===== src/rtl/io_out_serializer.sv =====
// io_out_serializer: word FIFO feeding an 8-bit UART transmitter.
// Each word is sent as WORD_BYTES bytes, LSB byte first, 8N1 framing.
// Define IO_OUT_PARITY_EN to add an even-parity bit before the stop bit.
module io_out_serializer #(
  parameter int CLK_PER_BIT = 868,
  parameter int FIFO_DEPTH  = 16,
  parameter int WORD_BYTES  = 1
) (
  input  logic        clk,
  input  logic        rstn,
  input  logic [31:0] out_data,
  input  logic        out_req,
  output logic        full,
  output logic        busy,
  output logic        overflow,
  output logic        txd
);

  localparam int              AW        = $clog2(FIFO_DEPTH);
  localparam logic [AW:0]     DEPTH_CNT = (AW+1)'(FIFO_DEPTH);
  localparam logic [15:0]     BAUD_LAST = 16'(CLK_PER_BIT - 1);
  localparam logic [1:0]      LAST_BYTE = 2'(WORD_BYTES - 1);

  typedef enum logic [2:0] {IDLE, START, DATA, PARITY, STOP} state_t;

  logic [31:0]   mem [FIFO_DEPTH];
  logic [AW-1:0] wr_ptr;
  logic [AW-1:0] rd_ptr;
  logic [AW:0]   count;
  logic          empty;
  logic          push;
  logic          pop;

  state_t        state;
  state_t        state_n;
  logic [15:0]   baud_cnt;
  logic [15:0]   baud_n;
  logic [2:0]    bit_cnt;
  logic [2:0]    bit_n;
  logic [2:0]    next_bit;
  logic [1:0]    byte_idx;
  logic [1:0]    byte_n;
  logic [31:0]   word_reg;
  logic [31:0]   word_n;
  logic [7:0]    cur_byte;
  logic          bit_end;
  logic          txd_n;

  // Full/empty come from the occupancy before the edge, so a push while
  // full is dropped even if the serializer pops on the same edge.
  assign full     = (count == DEPTH_CNT);
  assign empty    = (count == '0);
  assign push     = out_req && !full;
  assign pop      = (state == IDLE) && !empty;
  assign busy     = !empty || (state != IDLE);
  assign cur_byte = word_reg[{byte_idx, 3'b000} +: 8];
  assign next_bit = bit_cnt + 3'd1;
  assign bit_end  = (baud_cnt == BAUD_LAST);

  // FIFO storage; contents need no reset since count gates every read
  always_ff @(posedge clk) begin
    if (push) mem[wr_ptr] <= out_data;
  end

  // FIFO pointers, occupancy and the sticky overflow flag
  always_ff @(posedge clk or negedge rstn) begin
    if (!rstn) begin
      wr_ptr   <= '0;
      rd_ptr   <= '0;
      count    <= '0;
      overflow <= 1'b0;
    end else begin
      if (push) wr_ptr <= wr_ptr + 1'b1;
      if (pop)  rd_ptr <= rd_ptr + 1'b1;
      if (push && !pop)      count <= count + 1'b1;
      else if (pop && !push) count <= count - 1'b1;
      if (out_req && full) overflow <= 1'b1;
    end
  end

  // Serializer registers; txd is registered so the line never glitches
  always_ff @(posedge clk or negedge rstn) begin
    if (!rstn) begin
      state    <= IDLE;
      baud_cnt <= '0;
      bit_cnt  <= '0;
      byte_idx <= '0;
      word_reg <= '0;
      txd      <= 1'b1;
    end else begin
      state    <= state_n;
      baud_cnt <= baud_n;
      bit_cnt  <= bit_n;
      byte_idx <= byte_n;
      word_reg <= word_n;
      txd      <= txd_n;
    end
  end

  // Next-state logic: the baud counter restarts at every bit boundary and
  // txd_n carries the value of the bit that begins on that edge
  always_comb begin
    state_n = state;
    baud_n  = baud_cnt + 16'd1;
    bit_n   = bit_cnt;
    byte_n  = byte_idx;
    word_n  = word_reg;
    txd_n   = txd;
    case (state)
      IDLE: begin
        baud_n = '0;
        txd_n  = 1'b1;
        if (!empty) begin
          word_n  = mem[rd_ptr];
          byte_n  = '0;
          bit_n   = '0;
          state_n = START;
          txd_n   = 1'b0;
        end
      end
      START: begin
        if (bit_end) begin
          baud_n  = '0;
          bit_n   = '0;
          state_n = DATA;
          txd_n   = cur_byte[0];
        end
      end
      DATA: begin
        if (bit_end) begin
          baud_n = '0;
          if (bit_cnt == 3'd7) begin
`ifdef IO_OUT_PARITY_EN
            state_n = PARITY;
            txd_n   = ^cur_byte;
`else
            state_n = STOP;
            txd_n   = 1'b1;
`endif
          end else begin
            bit_n = next_bit;
            txd_n = cur_byte[next_bit];
          end
        end
      end
      PARITY: begin
        if (bit_end) begin
          baud_n  = '0;
          state_n = STOP;
          txd_n   = 1'b1;
        end
      end
      STOP: begin
        if (bit_end) begin
          baud_n = '0;
          if (byte_idx != LAST_BYTE) begin
            byte_n  = byte_idx + 2'd1;
            bit_n   = '0;
            state_n = START;
            txd_n   = 1'b0;
          end else begin
            state_n = IDLE;
            txd_n   = 1'b1;
          end
        end
      end
      default: begin
        state_n = IDLE;
        txd_n   = 1'b1;
      end
    endcase
  end

endmodule

===== config.mk =====
export PLATFORM = asap7
export DESIGN_NAME = io_out_serializer
export DESIGN_NICKNAME = d
export VERILOG_FILES = /design/src/rtl/io_out_serializer.sv
export SDC_FILE = /design/constraint.sdc
export NUM_CORES = 1
export LEC_CHECK = 0
export BUFFER_PORTS_ARGS = -buffer_cell BUFx2_ASAP7_75t_R
export CORE_MARGIN = 3
export CORE_UTILIZATION = 50
export CORNER = TC
export DETAILED_ROUTE_END_ITERATION = 16
export GPL_TIMING_DRIVEN = 0
export PLACE_DENSITY = 0.75
export SKIP_LAST_GASP = 1
export SLEW_MARGIN = 20
export SYNTH_ARGS = -nofsm -noshare
export SYNTH_HDL_FRONTEND = slang
export SYNTH_SLANG_ARGS = --single-unit

===== constraint.sdc =====
# times in ps, capacitances in fF
create_clock -name clk -period 500 [get_ports clk]
set_clock_uncertainty 10 [all_clocks]
set_input_delay 25 -clock clk [delete_from_list [all_inputs] [get_ports clk]]
set_output_delay 25 -clock clk [all_outputs]
set_load 2 [all_outputs]

* Yosys cells after proc, flatten, opt, wreduce, memory -nomap -nowiden
Memory sizes are Yosys's and may differ from the RTL's. A register that Yosys moved wholly into a read port is not among the register bits.
Index checks and enable logic that the tools add are counted.
** Storage, ports and cells
- Register bits after elaboration :: 39
- Memory bits (writable) :: 512
- Input port bits :: 35
- Output and inout port bits :: 4
- Memories :: 1
** Cells by class
- Add/sub/neg operators :: 7
- Magnitude comparators :: 1
- Equal/unequal tests :: 15
- Shift operators :: 1
- Multiplexer cells :: 35
- Bitwise logic cells :: 1
- Reduce and logical (&&, ||, !) cells :: 24
** Memories
- mem :: depth 16, bits a word 32, rd ports 1, clocked after memory_dff 1, wr ports 1, line 26 : logic [31:0] mem [FIFO_DEPTH];
** Operator list (number)
- two-way mux 3 bit :: 12
- one-hot mux 16 bit (2 select lines) :: 1
- indexed part select 32 x 6 -> 8 bit :: 1
- adder 16 x 1 -> 16 bit, second input constant :: 1
- == test 16 x 10 -> 1 bit, second input constant :: 1
- two-way mux 16 bit :: 1
- != test 2 bit, second input constant :: 8
- one-hot mux 3 bit (5 select lines) :: 1
- one-hot mux 3 bit (4 select lines) :: 1
- two-way mux 1 bit :: 11
- two-way mux 5 bit :: 2
- adder 4 x 1 -> 4 bit, second input constant :: 2
- AND reduction 4 bit :: 2
- AND reduction 7 bit :: 1
- == test 3 x 2 -> 1 bit, second input constant :: 2
- == test 3 bit, second input constant :: 2
- two-way mux 2 bit :: 3
- AND reduction 6 bit :: 1
- nonzero test 2 bit :: 3
- adder 5 x 1 -> 5 bit, second input constant :: 1
- == test 5 bit, second input constant :: 1
- logical AND 1 bit :: 5
- zero test 1 bit :: 5
- zero test 5 bit :: 1
- 15 further kinds :: 15

* Longest topological paths before layout
Gate-level depths: netlist (run 1).
- Word-level depth :: 7
- Depth in mapped cells :: 10
- Depth with buffers taken out :: 9

* Worst setup path before layout (run 1)
Ideal clock, no wire load.
- Path type :: flip-flop to flip-flop
- Start point :: register count[1]
- End point :: register count[4]
- Data arrival time :: 370.1 ps
- Data required time :: 481.4 ps
- Slack :: 111.3 ps
- Stages on the path, launching flop included :: 11
- Path buffers :: 1
- Period minus slack after synthesis :: 388.7 ps
- Cell sequence :: DFFASRHQNx1 AND4x1 AND2x2 OR3x1 BUFx2 AND2x2 FAx1 INVx1 AND5x1 AO21x1 XNOR2x2
** On the way
- Cells in the longest elaborated chain, start to end :: 6
** RTL lines
- start: declaration :: line 29 : logic [AW:0] count;
- start signal: assignment :: line 75 : if (push && !pop) count <= count + 1'b1;
- start signal: assignment :: line 76 : else if (pop && !push) count <= count - 1'b1;
- parallel branches: the longest is 6 deep, another holds subtractor 5 x 1 -> 5 bit
Parallel ways; which one is timed is not known. The select of a mux whose other input is x is not followed.
A chain may end at the register's enable or synchronous reset.

* Final worst setup path (run 1)
- Start point :: register count[0]
- End point :: memory mem[10][29]
** On the way
- Cells in the longest elaborated chain, start to end :: 5
** RTL lines
- == test 5 bit :: line 51 : assign full = (count == DEPTH_CNT);
- zero test 1 bit :: line 53 : assign push = out_req && !full;
- logical AND 1 bit :: line 53
- two-way mux 1 bit :: line 62 : if (push) mem[wr_ptr] <= out_data;
- two-way mux 1 bit (not written as such) :: line 62
- end: declaration :: line 26
No other way between the ends.

==> results_dict.tcl, run 1 <==
set metrics [dict create \
    status "finished, final reports clean" \
    yosysSeqAreaShare 0.444 \
    wl_per_cell_um 2.87 \
    start_util 0.508 \
    grt_max_degree 54 \
    route.m4.wl_um 1720 \
    grt_pass1_wl_um 15300 \
    m2Wirelength_um 3610 \
    dp_hpwl_um 7750 \
    cp_cell_sequence "AND4x1 > AOI21x1 > BUFx2 > AND3x1 > AND2x2 > BUFx2 > BUFx2 > NOR2x1 > AO21x1 > BUFx2" \
    drc_errors 0 \
    drtIter0Drc 774 \
    critPathSlowestCell "DFFASRHQNx1" \
    ff2ff_path_depth 10 \
    h-tree-depth 1 \
    synth_xor_area_frac 0.00646 \
    netlist_instances 3162 \
    first_pass_iters 5 \
    r2r_slack_ps 71 \
    place_inst 3528 \
    cp_max_fo 10 \
    crit-reg2reg-launch "count[0]" \
    cp_slowest_stage_delay_ps 84 \
    cts_buffers 31 \
    ir_drop_mv 6.02 \
    r2r_end "mem[10][29]" \
    final_nets 3513 \
    n_antenna_cell 0 \
    power.density_nw_per_um2 13900 \
    cts_tree "done" \
    cts_root_buffer "BUFx8" \
    largest_reg_flops 512 \
    ioPinCount 39 \
    final_common_cell "DFFHQNx1" \
    rows 103 \
    ys_types 33 \
    synth_fa_ha_area_frac 0.000514 \
    synth.ff_latch_count 583 \
    slew_headroom 0.689 \
    viasPerCell 7.88 \
    synth_comb_area_leader "simple AND/OR/NAND/NOR gates" \
    finalSetupViolCount 0 \
    port_buffers 38 \
    startpoint_type "flop" \
    clockBufferDepth 3 \
    grt-ovfl-total 0 \
    final_max_slew_viol_count 0 \
    final-instance-count-excl-fill 3760 \
    core_um2 782 \
    gp_congestion 0.636 \
    power.leakage_nw 375 \
    clk_latency_ps 109 \
    yosys_warnings 1 \
    fin_crit_ps 429 \
    synth_area_um2 397 \
    synth_simple_gate_area_share 0.248 \
    avgSynthCellArea_um2 0.126 \
    ant_nets 0 \
    setup_ws_ps 71.0 \
    layout-drive-gt1-share 0.283 \
    m3_length_um 5160 \
    required_ps 587 \
    path_clk_slew_ps 25 \
    finalHoldViolations 0 \
    synth-compound-area-share 0.216 \
    path_class "reg -> reg" \
    design.die.area_um2 1170 \
    dp_slack_ps 82.9 \
    tightestPinTransition_ps 99.6 \
    crit_path_end_kind "flop" \
    crit_path_frequent_cell "BUFx2" \
    post-cts-setup-buffer-count 0 \
    clkSinkCount 583 \
    grt_pass1_vias 25502 \
    routed-via-count 29626 \
    grt_use_total 0.107 \
    tns_ps 0 \
    cp.arrival_ps 516 \
    syn_to_final_growth_pct 10.5 \
    min_to "mem[9][22]" \
    drt_wl_total_um 10800 \
    die_y_um 34.2 \
    period_share 0.858 \
    final_cell_mix "512 x DFFHQNx1, 483 x BUFx2, 433 x AO21x1, 427 x NOR2x1, 382 x NAND2x1" \
    fmax_mhz 2330 \
    rsz0062_at_grt "false" \
    holdCritStartpoint "out_data[22]" \
    dieWidth_um 34.2 \
    min-delay-path-class "in -> reg" \
    whs_path_depth 6 \
    cap_violations 0 \
]
[cell type report]
class                      count  area (µm²)
clock buffer                  48        13.9
inverter                     311        13.6
timing repair buffer         212        16.0
clock inverter                10        1.14
tie                           71        3.11
buffer                       272        19.8
multi-input combinational   1995         187
sequential                   583         176
tap                          258        7.52
fill                        3975         344
[layer usage]
metal / global-route usage / part of all wire / up-vias
M5: 0.0170 / 0.027 / 14
M7: 0 / 0 / -
M2: 0.247 / 0.33 / 16114
M6: 0 / 0.0015 / 0
M4: 0.0341 / 0.16 / 232
M3: 0.221 / 0.48 / 2327
M1: - / - / 10939
[worst max path at each step]
stage / startpoint / endpoint / slack, ps / cells past startpoint
detailed placement: count[1] / count[4] / 83 / 10
finish: count[0] / mem[10][29] / 71 / 10
CTS: count[0] / count[4] / 76 / 10
global placement: count[0] / count[4] / 88 / 10
global route: count[0] / count[4] / 58 / 10
floorplan: count[1] / count[4] / 111 / 10
[synth_stat cells]
cell / n / area share
DFFHQNx1: 512 / 0.38
AO21x1: 433 / 0.095
NOR2x1: 427 / 0.094
NAND2x1: 382 / 0.084
INVx1: 311 / 0.034
BUFx2: 272 / 0.050
OA211x2: 268 / 0.079
OR3x1: 166 / 0.037
OA21x2: 134 / 0.034
AND3x1: 89 / 0.020
DFFASRHQNx1: 71 / 0.068
AND2x2: 23 / 0.0051
XNOR2x2: 11 / 0.0044
OR2x2: 8 / 0.0018
AND4x1: 7 / 0.0018
OAI21x1: 7 / 0.0021
AND5x1: 6 / 0.0018
AOI21x1: 5 / 0.0015
OR5x1: 5 / 0.0015
XOR2x2: 5 / 0.0020
OR4x1: 4 / 0.0010
AO221x1: 2 / 0.00073
AOI221x1: 2 / 0.0010
AOI22x1: 2 / 0.00073
NOR3x1: 2 / 0.00081
AO22x1: 1 / 0.00033
AO32x1: 1 / 0.00029
FAx1: 1 / 0.00051
NAND3x1: 1 / 0.00040
OA31x2: 1 / 0.00055
OA33x2: 1 / 0.00037
OAI22x1: 1 / 0.00037
TIEHIx1: 1 / 0.00011
[logic make-up (layout without fill, tap and decap cells)]
logic type,after synthesis,count (layout)
fa+ha+maj,1,1
xor+xnor,16,16
other cells,1,71
compound gates,858,858
flops,583,583
simple gates,1120,1120
buf+inv,583,853
[through the flow]
| stage | utilization | cell area [µm²] | hold WS, ps | total power [mW] |
|---|---|---|---|---|
| after global placement | 0.525 | 410 | 41.5 | 4.91 |
| after floorplan | - | 400 | -11.7 | 4.72 |
| final | 0.561 | 439 | 7.16 | 6.09 |
| after global routing | 0.561 | 439 | 3.73 | 6.24 |
| after CTS | 0.560 | 438 | 0.485 | 6.07 |
| after detailed placement | 0.525 | 410 | 42.7 | 4.93 |
[power breakdown]
group          leakage [nW]  switching, mW  internal, mW  total [mW]
sequential              130          0.499          2.54        3.04
clock                  23.1          0.505         0.606        1.11
combinational           222          0.794          1.15        1.95
[what timing repair did]
action / 4_1_cts / 5_1_grt
endpoints found under the setup margin: 0 / 0
hold buffers: 172 / 0
hold endpoints to repair: 586 / 0
[critical path: cells and delay by family (launching register included)]
kind,cells,cell delay (ps)
simple gates,4,112
compound gates,2,47
buf+inv,4,151
flops,1,84
No activity file was read; power rests on OpenSTA's default activity.
==> run 2, diff against run 1 <==
==> constraint.sdc (replaced) <==
# times in ps, capacitances in fF
create_clock -name clk -period 500 [get_ports clk]
set_clock_uncertainty 10 [all_clocks]
set_input_delay 100 -clock clk [delete_from_list [all_inputs] [get_ports clk]]
set_output_delay 100 -clock clk [all_outputs]
set_load 2 [all_outputs]
==> results_dict.tcl, run 2 (synthesis results as in run 1) <==
set metrics [dict create \
    port_buffers 38 \
    post-cts-setup-buffer-count 0 \
    cp_slowest_stage_delay_ps 83 \
    seqCellArea_um2 176 \
    gp_congestion 0.636 \
    start_util 0.508 \
    design_area_um2 426 \
    cts_buffers 31 \
    min_to "mem[13][22]" \
    dieWidth_um 34.2 \
    slew_headroom 0.294 \
    fmax_mhz 2340 \
    cap_violations 0 \
    drtIter0Drc 834 \
    ioPinCount 39 \
    power.density_nw_per_um2 14100 \
    final_cell_mix "512 x DFFHQNx1, 433 x AO21x1, 427 x NOR2x1, 382 x NAND2x1, 313 x BUFx2" \
    power.total_mw 6.02 \
    r2r_end "count[4]" \
    largest_reg_flops 512 \
    cp_cell_sequence "AND4x1 > AND2x2 > NAND3x1 > BUFx2" \
    grt_use_total 0.105 \
    routed-via-count 28989 \
    holdCritStartpoint "out_data[22]" \
    whs_path_depth 2 \
    tns_ps 0 \
    syn_to_final_growth_pct 7.18 \
    period_share 0.856 \
    ir_drop_mv 6.02 \
    first_pass_iters 5 \
    path_clk_slew_ps 23 \
    rsz0062_at_grt "false" \
    dp_hpwl_um 7750 \
    power.leakage_nw 362 \
    clk_latency_ps 109 \
    tightestPinTransition_ps 226 \
    h-tree-depth 1 \
    drt_wl_total_um 10600 \
    clkSinkCount 583 \
    finalHoldViolations 0 \
    final_common_cell "DFFHQNx1" \
    fillCellCount 4058 \
    drc_errors 0 \
    critPathSlowestCell "DFFASRHQNx1" \
    ant_nets 0 \
    layout-drive-gt1-share 0.246 \
    fin_crit_ps 428 \
    min-delay-path-class "in -> reg" \
    grt_pass1_vias 24593 \
    grt-ovfl-total 0 \
    cts_tree "done" \
    grt_max_degree 72 \
    multi_input_area_um2 187 \
    status "finished, final reports clean" \
    cp.arrival_ps 318 \
    post_dp_cell_area_um2 410 \
    ff2ff_path_depth 10 \
    rows 103 \
    grt_pass1_wl_um 14900 \
    design.die.area_um2 1170 \
    die_y_um 34.2 \
    r2r_slack_ps 75 \
    crit-reg2reg-launch "count[0]" \
    viasPerCell 8.08 \
    crit_path_end_kind "primary output" \
    n_antenna_cell 0 \
    core_um2 782 \
    path_class "reg -> out" \
    wl_per_cell_um 2.95 \
    cp_max_fo 5 \
    cts_root_buffer "BUFx8" \
    final_max_slew_viol_count 0 \
    required_ps 390 \
    finalSetupViolCount 0 \
    startpoint_type "flop" \
    final_nets 3340 \
    clockBufferDepth 3 \
]
run 2: changes by cell type in the layout (fill, tap and decap cells not counted):
cell,change
BUFx8,-1
BUFx16f,-1
BUFx12f,-1
BUFx2,-170
run 2: cell type report:
cell class	instances	share of cell area
Tap cell	258	0.0177
Sequential cell	583	0.414
Tie cell	71	0.00730
Multi-Input combinational cell	1995	0.440
Clock buffer	48	0.0327
Buffer	272	0.0466
Inverter	311	0.0320
Clock inverter	10	0.00267
Timing Repair Buffer	39	0.00671
run 2: repair_timing:
item	CTS	global route
resized for setup	0	0
hold buffers	1	0
endpoints found under the hold margin	1	0
run 2: worst max-delay path by stage:
stage	startpoint	to	cells past startpoint
final	count[0]	busy	4
after global routing	count[0]	busy	4
after CTS	count[0]	busy	4
after detailed placement	count[1]	count[4]	10
after global placement	count[0]	count[4]	10
after floorplan	count[1]	count[4]	10
run 2: where the power goes:
part | leakage [nW] | switching [mW] | internal [mW] | total [mW]
logic | 209 | 0.773 | 1.10 | 1.87
clock network | 23.1 | 0.504 | 0.606 | 1.11
registers | 130 | 0.499 | 2.54 | 3.03
total | 362 | 1.78 | 4.24 | 6.02
run 2: routing by layer:
metal / GRT usage / vias up / wire, µm
M1: - / 10593 / -
M6: 0 / 0 / 13
M2: 0.243 / 15827 / 3610
M4: 0.0350 / 250 / 1680
M3: 0.213 / 2310 / 5020
M7: 0 / - / 0
M5: 0.0155 / 9 / 257
run 2: through the flow:
stage	utilization	std cells	hold slack [ps]	setup WS (ps)
floorplan	-	3232	45.2	111
global placement	0.525	3528	47.4	87.7
detailed placement	0.525	3528	48.5	82.9
CTS	0.544	3587	6.94	71.0
global route	0.544	3587	6.56	58.1
finish	0.544	3587	14.0	72.1
run 2: critical path: cells and delay by family, from the launching register on:
family | cells | cell delay [ps]
DFF | 1 | 83
and+or+nand+nor | 3 | 100
buffers and inverters | 1 | 25
